--- src/rtl/shift_pkg.sv ---
// Shared types and stage-partitioning helpers for the pipelined shift expander.
package shift_pkg;

    typedef enum logic [1:0] {
        SHIFT_SLL = 2'b00,
        SHIFT_SRL = 2'b01,
        SHIFT_SRA = 2'b10,
        SHIFT_ROL = 2'b11
    } shift_op_e;

    // Mux layers handled by each stage; the last stage takes whatever is left.
    function automatic int layers_per_stage(input int shamt_w, input int pipe_stages);
        return (shamt_w + pipe_stages - 1) / pipe_stages;
    endfunction

    function automatic int stage_first_layer(input int shamt_w, input int pipe_stages,
                                             input int stage);
        int first;
        first = stage * layers_per_stage(shamt_w, pipe_stages);
        return (first < shamt_w) ? first : shamt_w;
    endfunction

    function automatic int stage_num_layers(input int shamt_w, input int pipe_stages,
                                            input int stage);
        int first;
        int lps;
        first = stage_first_layer(shamt_w, pipe_stages, stage);
        lps   = layers_per_stage(shamt_w, pipe_stages);
        return ((shamt_w - first) < lps) ? (shamt_w - first) : lps;
    endfunction

endpackage

--- src/rtl/shift_pipe_stage.sv ---
// One register stage of the shift network: a run of power-of-two mux layers
// followed by the valid/data/op/shamt/tag registers and elastic ready logic.
module shift_pipe_stage
    import shift_pkg::*;
#(
    parameter int DATA_W      = 32,
    parameter int SHAMT_W     = 7,
    parameter int TAG_W       = 4,
    parameter int FIRST_LAYER = 0,
    parameter int NUM_LAYERS  = 4
) (
    input  logic                  clk,
    input  logic                  rst_n,
    input  logic                  i_flush,
    input  logic                  i_valid,
    output logic                  o_ready,
    input  logic [2*DATA_W-1:0]   i_data,
    input  shift_op_e             i_op,
    input  logic [SHAMT_W-1:0]    i_shamt,
    input  logic [TAG_W-1:0]      i_tag,
    output logic                  o_valid,
    input  logic                  i_ready,
    output logic [2*DATA_W-1:0]   o_data,
    output shift_op_e             o_op,
    output logic [SHAMT_W-1:0]    o_shamt,
    output logic [TAG_W-1:0]      o_tag
);

    localparam int FW = 2 * DATA_W;

    logic [FW-1:0]      w_layer [0:NUM_LAYERS];
    logic               r_valid;
    logic [FW-1:0]      r_data;
    shift_op_e          r_op;
    logic [SHAMT_W-1:0] r_shamt;
    logic [TAG_W-1:0]   r_tag;
    logic               w_ready;

    assign w_layer[0] = i_data;

    generate
        for (genvar gi = 0; gi < NUM_LAYERS; gi++) begin : g_layer
            localparam int AMT = 1 << (FIRST_LAYER + gi);
            // Rotation composes modulo the field width, so layers >= FW rotate by AMT % FW.
            localparam int ROT = AMT % FW;

            logic [FW-1:0] w_in;
            logic [FW-1:0] w_sll;
            logic [FW-1:0] w_srl;
            logic [FW-1:0] w_sra;
            logic [FW-1:0] w_rol;
            logic [FW-1:0] w_sel;

            assign w_in  = w_layer[gi];
            assign w_sll = w_in << AMT;
            assign w_srl = w_in >> AMT;
            assign w_sra = $signed(w_in) >>> AMT;

            if (ROT == 0) begin : g_rol_id
                assign w_rol = w_in;
            end else begin : g_rol_sh
                assign w_rol = (w_in << ROT) | (w_in >> (FW - ROT));
            end

            always_comb begin
                w_sel = w_in;
                case (i_op)
                    SHIFT_SLL: w_sel = w_sll;
                    SHIFT_SRL: w_sel = w_srl;
                    SHIFT_SRA: w_sel = w_sra;
                    SHIFT_ROL: w_sel = w_rol;
                    default:   w_sel = w_in;
                endcase
            end

            assign w_layer[gi+1] = i_shamt[FIRST_LAYER+gi] ? w_sel : w_in;
        end
    endgenerate

    assign w_ready = !r_valid || i_ready;
    assign o_ready = w_ready;

    always_ff @(posedge clk or negedge rst_n) begin
        if (!rst_n) begin
            r_valid <= 1'b0;
            r_data  <= '0;
            r_op    <= SHIFT_SLL;
            r_shamt <= '0;
            r_tag   <= '0;
        end else if (i_flush) begin
            r_valid <= 1'b0;
        end else if (w_ready) begin
            r_valid <= i_valid;
            if (i_valid) begin
                r_data  <= w_layer[NUM_LAYERS];
                r_op    <= i_op;
                r_shamt <= i_shamt;
                r_tag   <= i_tag;
            end
        end
    end

    assign o_valid = r_valid;
    assign o_data  = r_data;
    assign o_op    = r_op;
    assign o_shamt = r_shamt;
    assign o_tag   = r_tag;

endmodule

--- src/rtl/shift_expander_pipe.sv ---
// Pipelined shift expander: places the operand in a 2*DATA_W field and shifts it
// through PIPE_STAGES elastic stages of log-depth mux layers.
module shift_expander_pipe
    import shift_pkg::*;
#(
    parameter int DATA_W      = 32,
    parameter int SHAMT_W     = $clog2(2 * DATA_W) + 1,
    parameter int PIPE_STAGES = 2,
    parameter int TAG_W       = 4
) (
    input  logic                  clk,
    input  logic                  rst_n,
    input  logic                  flush,
    input  logic                  in_valid,
    output logic                  in_ready,
    input  logic [DATA_W-1:0]     in_data,
    input  logic [SHAMT_W-1:0]    in_shamt,
    input  logic [1:0]            in_op,
    input  logic [TAG_W-1:0]      in_tag,
    output logic                  out_valid,
    input  logic                  out_ready,
    output logic [2*DATA_W-1:0]   out_data,
    output logic [TAG_W-1:0]      out_tag
);

    localparam int FW = 2 * DATA_W;

    logic               w_valid [0:PIPE_STAGES];
    logic               w_ready [0:PIPE_STAGES];
    logic [FW-1:0]      w_data  [0:PIPE_STAGES];
    shift_op_e          w_op    [0:PIPE_STAGES];
    logic [SHAMT_W-1:0] w_shamt [0:PIPE_STAGES];
    logic [TAG_W-1:0]   w_tag   [0:PIPE_STAGES];
    logic               w_unused_tail;

    assign w_op[0]    = shift_op_e'(in_op);
    assign w_valid[0] = in_valid;
    assign w_shamt[0] = in_shamt;
    assign w_tag[0]   = in_tag;

    // Left-going modes start from the low half, right-going modes from the high half.
    assign w_data[0] = (w_op[0] == SHIFT_SLL || w_op[0] == SHIFT_ROL)
                       ? {{DATA_W{1'b0}}, in_data}
                       : {in_data, {DATA_W{1'b0}}};

    assign w_ready[PIPE_STAGES] = out_ready;
    assign in_ready             = w_ready[0];

    generate
        for (genvar gi = 0; gi < PIPE_STAGES; gi++) begin : g_stage
            localparam int FIRST = stage_first_layer(SHAMT_W, PIPE_STAGES, gi);
            localparam int NUM   = stage_num_layers(SHAMT_W, PIPE_STAGES, gi);

            shift_pipe_stage #(
                .DATA_W      (DATA_W),
                .SHAMT_W     (SHAMT_W),
                .TAG_W       (TAG_W),
                .FIRST_LAYER (FIRST),
                .NUM_LAYERS  (NUM)
            ) u_stage (
                .clk     (clk),
                .rst_n   (rst_n),
                .i_flush (flush),
                .i_valid (w_valid[gi]),
                .o_ready (w_ready[gi]),
                .i_data  (w_data[gi]),
                .i_op    (w_op[gi]),
                .i_shamt (w_shamt[gi]),
                .i_tag   (w_tag[gi]),
                .o_valid (w_valid[gi+1]),
                .i_ready (w_ready[gi+1]),
                .o_data  (w_data[gi+1]),
                .o_op    (w_op[gi+1]),
                .o_shamt (w_shamt[gi+1]),
                .o_tag   (w_tag[gi+1])
            );
        end
    endgenerate

    assign out_valid = w_valid[PIPE_STAGES];
    assign out_data  = w_data[PIPE_STAGES];
    assign out_tag   = w_tag[PIPE_STAGES];

    // Op and shamt are fully consumed by the last stage's layers.
    assign w_unused_tail = ^{w_shamt[PIPE_STAGES], w_op[PIPE_STAGES]};

endmodule

--- config.mk ---
export PLATFORM = ihp-sg13g2
export DESIGN_NAME = shift_expander_pipe
export DESIGN_NICKNAME = d
export VERILOG_FILES = /design/src/rtl/shift_pkg.sv /design/src/rtl/shift_pipe_stage.sv /design/src/rtl/shift_expander_pipe.sv
export SDC_FILE = /design/constraint.sdc
export NUM_CORES = 1
export LEC_CHECK = 0
export ABC_AREA = 1
export BUFFER_PORTS_ARGS = -buffer_cell sg13g2_buf_2
export CAP_MARGIN = 20
export CORE_MARGIN = 17
export CORE_UTILIZATION = 55
export DETAILED_ROUTE_END_ITERATION = 10
export PLACE_DENSITY = 0.75
export SYNTH_ARGS = -nofsm -noshare
export SYNTH_HDL_FRONTEND = slang
export SYNTH_SLANG_ARGS = --single-unit
export TNS_END_PERCENT = 30
--- constraint.sdc ---
create_clock -name clk -period 2.3 [get_ports clk]
set_input_delay 0.46 -clock clk [delete_from_list [all_inputs] [get_ports clk]]
set_output_delay 0.46 -clock clk [all_outputs]
set_load 0.01 [all_outputs]
# Word level (Yosys, flattened, before mapping)
# Cells that the tools add are included.
# word_totals
ff_bits,147
latchBits,0
mem_bits_rw,0
rom_bits,0
in_bits,50
out_inout_bits,70
mem_count,0
# classes
n_addsub,0
n_mul,0
n_div,0
order_cmp,0
eq_ne,6
shift,0
muxes,19
n_bitwise,7
reduce_logical,12
# op_table
operator,count
case mux 64 bit (4 select lines),6
two-way mux 64 bit,8
case mux 64 bit (3 select lines),1
OR 64 x 1 -> 64 bit,1
OR 64 x 16 -> 64 bit,1
OR 64 x 2 -> 64 bit,1
OR 64 x 32 -> 64 bit,1
OR 64 x 4 -> 64 bit,1
OR 64 x 8 -> 64 bit,1
== test 2 bit (second input constant),4
AND reduction 3 bit,2
== test 2 x 1 -> 1 bit (second input constant),2
zero test 2 bit,2
two-way mux 1 bit,4
nonzero test 2 bit,2
logical OR 1 bit,3
zero test 1 bit,2
OR reduction 2 bit,1
NOT 1 bit,1

# Longest topological paths before layout
# Gate-level depths: netlist of run 1.
# logic_depth
ltp_word,15
mapped_depth,16

# Modules after synthesis
# Synthesis of run 1 repeated with hierarchy kept, for this count alone.
# unflattened
cells_unflattened,2736
area_unflattened_um2,30131.4
# by_module_without_submodules
mod,n_inst,cells_each,area_each_um2,seq_area_each_um2
shift_pipe_stage at g_stage[0].u_stage,1,1712,17824.3,3821.1
shift_pipe_stage at g_stage[1].u_stage,1,952,11555.9,3821.1
shift_expander_pipe,1,72,751.2,0.0

# Least setup slack after synthesis of run 1
# No wires, ideal clock.
# synth_path
path_kind,in2reg
from,input in_op[0]
to,register g_stage[0].u_stage.r_data[18]
setup_ps,116
t_arrival_ps,1397
slack_ps,787
cell_stages,14
n_path_buf,2
cell_sequence,inv_4 nand2_2 nand2_2 buf_16 buf_16 nand2_2 mux2_2 nand2_2 o21ai_1 o21ai_1 nor2_1 nor2_2 nand2_2 nand2_2
# synth_between
elab_chain_len,15
elab_cells_between_ends,18
# synth_lines
item,line_no,source
"start, declared",shift_expander_pipe.sv:18,"input logic [1:0] in_op,"
== test 2 bit or zero test 2 bit (tied branches),"shift_pipe_stage.sv:67, shift_expander_pipe.sv:42",
logical OR 1 bit,shift_expander_pipe.sv:42,assign w_data[0] = (w_op[0] == SHIFT_SLL || w_op[0] == SHIFT_ROL)
two-way mux 64 bit,shift_expander_pipe.sv:43,"? {{DATA_W{1'b0}}, in_data}"
OR 64 x 1 -> 64 bit,shift_pipe_stage.sv:62,assign w_rol = (w_in << ROT) | (w_in >> (FW - ROT));
case mux 64 bit (4 select lines),shift_pipe_stage.sv:67,case (i_op)
two-way mux 64 bit,shift_pipe_stage.sv:76,assign w_layer[gi+1] = i_shamt[FIRST_LAYER+gi] ? w_sel : w_in;
OR 64 x 2 -> 64 bit,shift_pipe_stage.sv:62,
case mux 64 bit (4 select lines),shift_pipe_stage.sv:67,
two-way mux 64 bit,shift_pipe_stage.sv:76,
OR 64 x 4 -> 64 bit,shift_pipe_stage.sv:62,
case mux 64 bit (4 select lines),shift_pipe_stage.sv:67,
two-way mux 64 bit,shift_pipe_stage.sv:76,
OR 64 x 8 -> 64 bit,shift_pipe_stage.sv:62,
case mux 64 bit (4 select lines),shift_pipe_stage.sv:67,
two-way mux 64 bit (*),shift_pipe_stage.sv:76,
"end signal, assigned",shift_pipe_stage.sv:95,r_data <= w_layer[NUM_LAYERS];
"end, declared",shift_pipe_stage.sv:33,logic [FW-1:0] r_data;
# Every way passes the cells marked *; elsewhere a longest branch is shown, timed or not.
# A chain may end at the register's enable or synchronous reset.

# Worst setup path after layout of run 1
# layout_path
from,register g_stage[0].u_stage.r_op[0]
to,register g_stage[1].u_stage.r_data[35]
# layout_between
elab_chain_len,8
elab_cells_between_ends,12
# layout_lines
item,line_no,source
"start, declared",shift_pipe_stage.sv:34,shift_op_e r_op;
"start signal, assigned",shift_pipe_stage.sv:96,r_op <= i_op;
"== test 2 bit, or another cell as far along",shift_pipe_stage.sv:67,
case mux 64 bit (4 select lines),shift_pipe_stage.sv:67,
two-way mux 64 bit,shift_pipe_stage.sv:76,
OR 64 x 32 -> 64 bit,shift_pipe_stage.sv:62,
case mux 64 bit (4 select lines),shift_pipe_stage.sv:67,
two-way mux 64 bit,shift_pipe_stage.sv:76,
case mux 64 bit (3 select lines),shift_pipe_stage.sv:67,
two-way mux 64 bit (*),shift_pipe_stage.sv:76,
"end signal, assigned",shift_pipe_stage.sv:95,
"end, declared",shift_pipe_stage.sv:33,
# Marks and branches as above.

==> impl_metrics.json, run 1 <==
{
  "layoutNonFillerInstCount": 1991,
  "synth.area.top_cells": "dfrbpq_1 34%, nand2_1 14%, o21ai_1 9.3%",
  "slowest_delay_ps": 270,
  "ys_ff_latch": 143,
  "overflow": 0,
  "ctsResizeCount": 0,
  "clock_sinks": 143,
  "min_path_cells": 2,
  "die_h_um": 228,
  "hp-class": "primary input to flip-flop",
  "io_buffers": 119,
  "fin_tns_setup_ps": 0,
  "gp_congestion": 0.534,
  "finalNetCount": 2028,
  "tightest_slew_ps": 312,
  "core_sq_um": 36700,
  "peakVddDrop_mv": 15.8,
  "ant_nets": 0,
  "nWellTaps": 0,
  "synth.net_count": 1754,
  "skew_ps": 6.44,
  "outcome": "finished with violations",
  "reg2reg_depth": 12,
  "clockBufferDepth": 3,
  "timing.final.hold_violations": 0,
  "path_cells": "inv_1 -> nand2_1 -> and2_1 -> buf_1 -> buf_1 -> buf_1 -> a22oi_1 -> nor2_1 -> a21oi_1 -> o21ai_1 -> nand3_1 -> a22oi_1",
  "ys_seq_area_frac": 0.338,
  "report.final.slew_viol_count": 0,
  "drt-metal2-wl_mm": 24.8,
  "setup_viol": 0,
  "synth_warnings": 1,
  "yosysTopAreaCell": "dfrbpq_1",
  "violations": "fanout limit",
  "slowest_stage": "dfrbpq_1",
  "wl_metal4_mm": 5.02,
  "drv_fanout": 1,
  "fp-row-count": 50,
  "clkLatencyLatePin_ps": 370,
  "required_ps": 2540,
  "syn_inst": 1704,
  "grt_use_total": 0.134,
  "r2r-start": "g_stage[0].u_stage.o_op[0]$_DFFE_PN0P_",
  "synthesis.area_sq_um": 20800,
  "tritoncts": "built",
  "grt_pass1_vias": 12400,
  "start_util": 0.566,
  "dr.pass1.iters": 5,
  "htree_levels": 5,
  "period_share": 0.811,
  "cts_buffers": 49,
  "syn_to_final_growth_pct": 13.8,
  "post_dp_cell_area_sq_um": 22000,
  "slew_headroom": 0.876,
  "rsz0062_at_grt": "false",
  "r2r-end": "g_stage[1].u_stage.o_data[35]$_DFFE_PN0P_",
  "crit_fanout": 8,
  "fmax_mhz": 536,
  "wl_metal3_mm": 23.8,
  "reg2reg_slack_ps": 430,
  "critPathKind": "flip-flop to flip-flop",
  "startpoint_type": "flip-flop",
  "max_cap_viol_count": 0,
  "antenna_found_initial": 0,
  "ios": 120,
  "root_buffer": "buf_8",
  "cts_setup_buffers": 0,
  "fin_area_sq_um": 23600,
  "grt_max_degree": 17,
  "hold_end": "g_stage[0].u_stage.o_valid$_DFFE_PN0P_",
  "fin_crit_ps": 1870,
  "vias": 13000,
  "p_leak_nw": 936,
  "path_common_cell": "buf_1",
  "synth-main-ff-cell": "dfrbpq_1",
  "synth_cell_types": 32,
  "drc": 0,
  "netlist.area_leader.share": 0.338,
  "dp_cells": 1927,
  "dp_hpwl_mm": 44.0,
  "arrival_ps": 2110,
  "avgSynthCellArea_sq_um": 12.2,
  "clkTransAtPathRegs_ps": 30,
  "drtIter0Drc": 1121,
  "power_density_nw_per_um2": 398,
  "hold_buffers": 0,
  "die-area_sq_um": 52100,
  "diodes": 0,
  "grt_pass1_wl_mm": 82.0,
  "hp-start": "flush",
  "die_w_um": 228,
  "drive_gt1_frac": 0.132,
  "end_kind": "flip-flop",
  "wl_mm": 53.7,
  "routedWlPerCell_um": 27.0,
  "via_per_inst": 6.53
}
stage by stage:
step | power [mW] | utilization | setup slack, ps | hold WS, ps
floorplan | 5.56 | - | 787 | 271
global placement | 6.32 | 0.601 | 271 | 284
detailed placement | 6.36 | 0.601 | 260 | 284
CTS | 9.35 | 0.644 | 467 | 204
global route | 9.77 | 0.644 | 300 | 201
finish | 9.39 | 0.644 | 435 | 225
layout by cell type (no fill, tap or decap), types with 5 or more instances in the layout:
cell,n
a21oi_2,13
nand2_2,40
a21o_1,9
nor3_1,7
buf_16,16
dfrbpq_1,143
inv_2,5
buf_8,36
nor2b_2,11
buf_1,228
nand3_1,144
nor2b_1,10
and2_1,6
o21ai_1,212
nor2_2,7
nand2b_1,36
nand3b_1,17
inv_1,158
mux2_1,15
a21oi_1,126
buf_2,128
nor2_1,105
a22oi_1,100
nand2_1,410
layer usage:
layer   share of wire  track usage  vias up
Metal3           0.44        0.210      700
Metal1              -            -     6323
Metal4          0.093       0.0191       31
Metal2           0.46        0.319     5950
Metal5         0.0029            0        -
flip-flops by register name, indices dropped and copies added (netlist names):
register and count:
g_stage.u_stage.o_op 2, g_stage.u_stage.o_shamt 3, g_stage.u_stage.o_tag 8, g_stage.u_stage.o_valid 2, g_stage.u_stage.o_data 128
worst max path at each step:
| stage | to | cells after the start | from | slack, ps |
|---|---|---|---|---|
| final | g_stage[1].u_stage.o_data[35]$_DFFE_PN0P_ | 12 | g_stage[0].u_stage.o_op[0]$_DFFE_PN0P_ | 430 |
| after global routing | g_stage[1].u_stage.o_data[35]$_DFFE_PN0P_ | 12 | g_stage[0].u_stage.o_op[0]$_DFFE_PN0P_ | 300 |
| after global placement | g_stage[0].u_stage.o_data[46]$_DFFE_PN0P_ | 14 | in_op[1] | 270 |
| after detailed placement | g_stage[0].u_stage.o_data[17]$_DFFE_PN0P_ | 19 | in_op[0] | 260 |
| after floorplan | g_stage[0].u_stage.o_data[18]$_DFFE_PN0P_ | 14 | in_op[0] | 790 |
| after CTS | g_stage[1].u_stage.o_data[32]$_DFFE_PN0P_ | 12 | g_stage[0].u_stage.o_op[0]$_DFFE_PN0P_ | 470 |
synthesized netlist by cell type (17+ instances only):
master	number
a22oi_1	100
o21ai_1	212
dfrbpq_1	143
a21oi_1	126
buf_2	45
nand3b_1	17
nand2_1	410
nor2_1	105
nand2_2	40
inv_1	143
nand2b_1	36
nand3_1	144
buf_1	63
final cells by class:
type | count | area [sq um]
multi-input cells | 1273 | 11300
flip-flops and latches | 143 | 7010
repair buffers | 359 | 2890
fillers | 2041 | 13000
clock inverters | 15 | 81.6
inverters | 152 | 889
clock buffers | 49 | 1500
worst max-delay path, delay by kind of cell (launching register included):
kind	cells	cell delay, ps
buffers and inverters	4	640
DFF	1	270
and+or+nand+nor	4	460
AOI/OAI and AO/OA	4	350
logic make-up after synthesis:
group,share of synthesized area
and+or+nand+nor,0.313
AOI/OAI and AO/OA,0.215
buffers and inverters,0.120
DFF,0.338
muxes,0.0141
report_power, final:
group	internal [mW]	switching, mW
Sequential	3.96	0.249
Combinational	0.809	1.39
Clock	2.08	0.909
Note: power is estimated with default switching activity, not from simulation.
==> inputs of run 2 (changes only) <==
- clock period: 2.3 -> 1.9 ns (I/O delays scaled with it)
==> impl_metrics.json, run 2 (same netlist as run 1, synthesis figures left out) <==
{
  "outcome": "finished with violations",
  "violations": "fanout limit",
  "ctsResizeCount": 0,
  "rsz0062_at_grt": "false",
  "reg2reg_slack_ps": 160,
  "r2r-start": "g_stage[0].u_stage.o_op[0]$_DFFE_PN0P_",
  "tritoncts": "built",
  "io_buffers": 119,
  "num-fill-cells": 2031,
  "crit_fanout": 8,
  "gp_congestion": 0.599,
  "start_util": 0.566,
  "fmax_mhz": 574,
  "pre_cts_ws_ps": 14.5,
  "dp_cells": 1955,
  "clkLatencyLatePin_ps": 370,
  "p_int_mw": 8.31,
  "slowest_stage": "dfrbpq_1",
  "timing.final.hold_violations": 0,
  "root_buffer": "buf_8",
  "nWellTaps": 0,
  "path_common_cell": "nand2_1",
  "diodes": 0,
  "mostFrequentLayoutCell": "nand2_1",
  "path_buf_inv": 3,
  "hp-class": "primary input to flip-flop",
  "swShare": 0.272,
  "layoutNonFillerInstCount": 2019,
  "final_cell_mix": "410 x nand2_1, 224 x buf_1, 212 x o21ai_1, 158 x inv_1, 154 x buf_2",
  "fin_tns_setup_ps": 0,
  "power_density_nw_per_um2": 477,
  "seqPwrFrac": 0.445,
  "grt_max_degree": 17,
  "reg2reg_depth": 11,
  "pwr-share-clk": 0.319,
  "die_h_um": 228,
  "dp_hpwl_mm": 44.7,
  "die-area_sq_um": 52100,
  "clkTransAtPathRegs_ps": 30,
  "startpoint_type": "flip-flop",
  "largest_reg_flops": 128,
  "htree_levels": 5,
  "path_cells": "inv_1 -> nand2_1 -> and2_1 -> buf_1 -> buf_1 -> a21oi_1 -> a22oi_1 -> nand2_1 -> o21ai_1 -> nand2_1 -> a22oi_1",
  "ios": 120,
  "utilization": 0.653,
  "grt_pass1_vias": 12500,
  "core_sq_um": 36700,
  "skew_ps": 10.8,
  "drtIter0Drc": 1161,
  "grt_use_total": 0.136,
  "arrival_ps": 1980,
  "p_leak_nw": 920,
  "report.final.slew_viol_count": 0,
  "period_share": 0.917,
  "fp-row-count": 50,
  "power_mw": 11.4,
  "hold_buffers": 0,
  "antenna_found_initial": 0,
  "min_path_cells": 2,
  "p_comb_frac": 0.236,
  "setup_ws_ps": 159,
  "drv_fanout": 1,
  "via_per_inst": 6.55,
  "holdWs_ps": 149,
  "clock_sinks": 143,
  "r2r-end": "g_stage[1].u_stage.o_data[10]$_DFFE_PN0P_",
  "die_w_um": 228,
  "hp-start": "flush",
  "power_switching_mw": 3.11,
  "post_dp_cell_area_sq_um": 22400,
  "vias": 13200,
  "max_cap_viol_count": 0,
  "cp_top_family": "compound AO/OA/AOI/OAI gates",
  "syn_to_final_growth_pct": 15.4,
  "end_kind": "flip-flop",
  "drive_gt1_frac": 0.146,
  "slew_headroom": 0.866,
  "wl_mm": 54.3,
  "tightest_slew_ps": 337,
  "hold_end": "g_stage[0].u_stage.o_valid$_DFFE_PN0P_",
  "setup_viol": 0,
  "required_ps": 2140,
  "drc": 0,
  "clockBufferDepth": 3,
  "peakVddDrop_mv": 9.23,
  "grt_pass1_wl_mm": 83.4,
  "fin_crit_ps": 1740,
  "finalNetCount": 2056,
  "cts_buffers": 49,
  "ant_nets": 0,
  "slowest_delay_ps": 260,
  "cts_setup_buffers": 0,
  "routedWlPerCell_um": 26.9,
  "fin_area_sq_um": 23900,
  "dr.pass1.iters": 5,
  "critPathKind": "flip-flop to flip-flop",
  "overflow": 0
}
run 2: cell types whose count changed in the layout (fill, tap and decap cells not counted), sizes merged:
cell,before,now
buf,408,436
run 2: area by class of cell:
class / count / area [sq um] / share of cell area
Clock buffer: 49 / 1500 / 0.0628
Multi-Input combinational cell: 1273 / 11300 / 0.470
Inverter: 152 / 889 / 0.0371
Sequential cell: 143 / 7010 / 0.293
Clock inverter: 15 / 81.6 / 0.00341
Timing Repair Buffer: 387 / 3210 / 0.134
run 2: power by group through the flow:
stage,combinational [mW],clock [mW],sequential (mW)
6_report,2.69,3.64,5.09
5_1_grt,2.96,3.80,5.14
4_1_cts,2.65,3.65,5.09
3_5_place_dp,2.62,0,5.11
3_3_place_gp,2.58,0,5.10
2_1_floorplan,1.67,0,5.07
run 2: worst reg2reg max path: stages (launching register included):
cell and delay [ps]:
dfrbpq_1 260, inv_1 80, nand2_1 70, and2_1 180, buf_1 170, buf_1 180
a21oi_1 110, a22oi_1 210, nand2_1 90, o21ai_1 100, nand2_1 90, a22oi_1 70
run 2: per-layer routing:
layer,vias up,global-route usage,wire [um],share of wire
Metal3,706,0.217,24200,0.45
Metal1,6372,-,-,-
Metal5,-,0.000805,318,0.0059
Metal4,22,0.00786,4510,0.083
Metal2,6124,0.332,25300,0.47
run 2: how the worst max path moves through the flow:
stage / from / cells after the start / end
2_1_floorplan: in_op[0] / 14 / g_stage[0].u_stage.o_data[18]$_DFFE_PN0P_
3_3_place_gp: in_op[1] / 16 / g_stage[0].u_stage.o_data[46]$_DFFE_PN0P_
3_5_place_dp: in_op[0] / 15 / g_stage[0].u_stage.o_data[24]$_DFFE_PN0P_
4_1_cts: g_stage[0].u_stage.o_op[0]$_DFFE_PN0P_ / 11 / g_stage[1].u_stage.o_data[10]$_DFFE_PN0P_
5_1_grt: g_stage[0].u_stage.o_op[0]$_DFFE_PN0P_ / 11 / g_stage[1].u_stage.o_data[10]$_DFFE_PN0P_
6_report: g_stage[0].u_stage.o_op[0]$_DFFE_PN0P_ / 11 / g_stage[1].u_stage.o_data[10]$_DFFE_PN0P_
==> inputs of run 3 (changes only) <==
- GPL_TIMING_DRIVEN: default -> 0
- clock period: 1.9 -> 2.2 ns (I/O delays scaled with it)
==> impl_metrics.json, run 3 (same netlist as run 1, synthesis figures left out) <==
{
  "outcome": "finished with violations",
  "violations": "fanout limit",
  "grt_pass1_wl_mm": 94.0,
  "fmax_mhz": 464,
  "arrival_ps": 2400,
  "ant_nets": 0,
  "hp-class": "primary input to flip-flop",
  "min_path_cells": 2,
  "report.final.slew_viol_count": 0,
  "layoutNonFillerInstCount": 2044,
  "utilization": 0.671,
  "dr.pass1.iters": 5,
  "tritoncts": "built",
  "routedWlPerCell_um": 30.8,
  "htree_levels": 5,
  "power_switching_mw": 2.82,
  "path_buf_inv": 6,
  "power_density_nw_per_um2": 410,
  "critPathKind": "primary input to flip-flop",
  "p_leak_nw": 890,
  "antenna_found_initial": 0,
  "drc": 0,
  "overflow": 0,
  "vias": 13700,
  "start_util": 0.566,
  "nWellTaps": 0,
  "rsz0062_at_grt": "true",
  "r2r-end": "g_stage[1].u_stage.o_data[47]$_DFFE_PN0P_",
  "slew_headroom": 0.862,
  "tightest_slew_ps": 345,
  "dp_cells": 1979,
  "drtIter0Drc": 1173,
  "p_int_mw": 7.26,
  "skew_ps": 9.22,
  "gp_congestion": 0.604,
  "wl_mm": 62.9,
  "drv_fanout": 1,
  "reg2reg_depth": 13,
  "syn_to_final_growth_pct": 18.5,
  "via_per_inst": 6.69,
  "dp_hpwl_mm": 52.1,
  "grt_pass1_vias": 13300,
  "hold_buffers": 0,
  "path_common_cell": "o21ai_1",
  "fp-row-count": 50,
  "startpoint_type": "primary input",
  "largest_reg_flops": 128,
  "drive_gt1_frac": 0.162,
  "required_ps": 2440,
  "clockBufferDepth": 3,
  "hold_end": "g_stage[0].u_stage.o_valid$_DFFE_PN0P_",
  "slowest_stage": "o21ai_1",
  "post_dp_cell_area_sq_um": 23000,
  "die-area_sq_um": 52100,
  "crit_fanout": 8,
  "clkLatencyLatePin_ps": 370,
  "cp_top_family": "buffers and inverters",
  "root_buffer": "buf_8",
  "slowest_delay_ps": 330,
  "setup_viol": 0,
  "clock_sinks": 143,
  "io_buffers": 116,
  "timing.final.hold_violations": 0,
  "seqPwrFrac": 0.436,
  "clkTransAtPathRegs_ps": 30,
  "core_sq_um": 36700,
  "end_kind": "flip-flop",
  "pwr-share-clk": 0.314,
  "swShare": 0.280,
  "fin_area_sq_um": 24600,
  "finalNetCount": 2081,
  "grt_use_total": 0.158,
  "diodes": 0,
  "mostFrequentLayoutCell": "nand2_1",
  "peakVddDrop_mv": 19.1,
  "die_w_um": 228,
  "fin_tns_setup_ps": 0,
  "max_cap_viol_count": 0,
  "final_cell_mix": "410 x nand2_1, 212 x o21ai_1, 212 x buf_1, 170 x buf_2, 158 x inv_1",
  "reg2reg_slack_ps": 250,
  "grt_max_degree": 17,
  "die_h_um": 228,
  "path_cells": "buf_2 -> inv_4 -> nand2_2 -> nand2_2 -> buf_8 -> buf_1 -> buf_8 -> buf_1 -> nand3_1 -> o21ai_1 -> o21ai_1 -> o21ai_1 -> nor2_1 -> nand2_1 -> nand2b_1 -> nand2_1",
  "r2r-start": "g_stage[0].u_stage.o_op[0]$_DFFE_PN0P_",
  "num-fill-cells": 2027,
  "ios": 120,
  "hp-start": "flush",
  "fin_crit_ps": 2160,
  "period_share": 0.980,
  "cts_buffers": 49,
  "p_comb_frac": 0.251
}
-- run 3: cell types whose count changed in the layout (fill, tap and decap cells not counted), sizes merged --
| cell | before | now |
|---|---|---|
| buf | 436 | 461 |
-- run 3: power groups by stage --
stage               combinational (mW)  sequential, mW  clock [mW]
global placement                  2.28            4.41           0
global route                      2.74            4.43        3.29
finish                            2.53            4.40        3.16
floorplan                         1.44            4.38           0
CTS                               2.46            4.39        3.15
detailed placement                2.44            4.41           0
-- run 3: worst max-delay path by stage --
stage | startpoint | to | slack (ps) | cells after the start
detailed placement | in_op[0] | g_stage[0].u_stage.o_data[43]$_DFFE_PN0P_ | -910 | 18
global placement | rst_n | g_stage[1].u_stage.o_tag[3]$_DFFE_PN0P_ | -260 | 1
floorplan | in_op[0] | g_stage[0].u_stage.o_data[18]$_DFFE_PN0P_ | 710 | 14
global route | in_op[0] | g_stage[0].u_stage.o_data[21]$_DFFE_PN0P_ | -0.2 | 16
finish | in_op[0] | g_stage[0].u_stage.o_data[21]$_DFFE_PN0P_ | 40 | 16
CTS | in_op[0] | g_stage[0].u_stage.o_data[44]$_DFFE_PN0P_ | 2 | 18
-- run 3: repair_timing --
item,in CTS,in global routing
resized for setup,6,6
setup buffers,0,1
pin swaps,0,1
gates cloned,0,0
endpoints found under the setup margin,51,17
-- run 3: per-stage QoR --
step                hold slack, ps  power (mW)  worst slack (ps)
floorplan                      271        5.82               707
global placement               284        6.69              -261
detailed placement             285        6.85              -914
CTS                            194        10.0              1.89
global route                   201        10.5            -0.230
finish                         212        10.1              43.4
-- run 3: layout make-up --
class	instances	area, sq um	area share
Clock inverter	15	81.6	0.00332
Clock buffer	49	1500	0.0612
Buffer	136	1610	0.0653
Multi-Input combinational cell	1273	11300	0.458
Sequential cell	143	7010	0.285
Timing Repair Buffer	276	2240	0.0913
Inverter	152	889	0.0362
-- run 3: per-layer routing --
layer | GRT usage | share of wire | wire length (um) | up-vias
Metal1 | - | - | - | 6435
Metal2 | 0.355 | 0.42 | 26600 | 6277
Metal3 | 0.272 | 0.47 | 29800 | 894
Metal5 | 0.00261 | 0.011 | 709 | -
Metal4 | 0.0115 | 0.092 | 5790 | 70
-- run 3: worst register-to-register path, stage by stage (launching register included) --
cell and delay, ps:
dfrbpq_1 260, inv_1 90, nand2_1 70, and2_1 100
buf_4 110, buf_4 100, buf_1 170, buf_4 170
buf_1 210, buf_2 150, buf_1 180, o21ai_1 110
nand3_1 60, a22oi_1 60
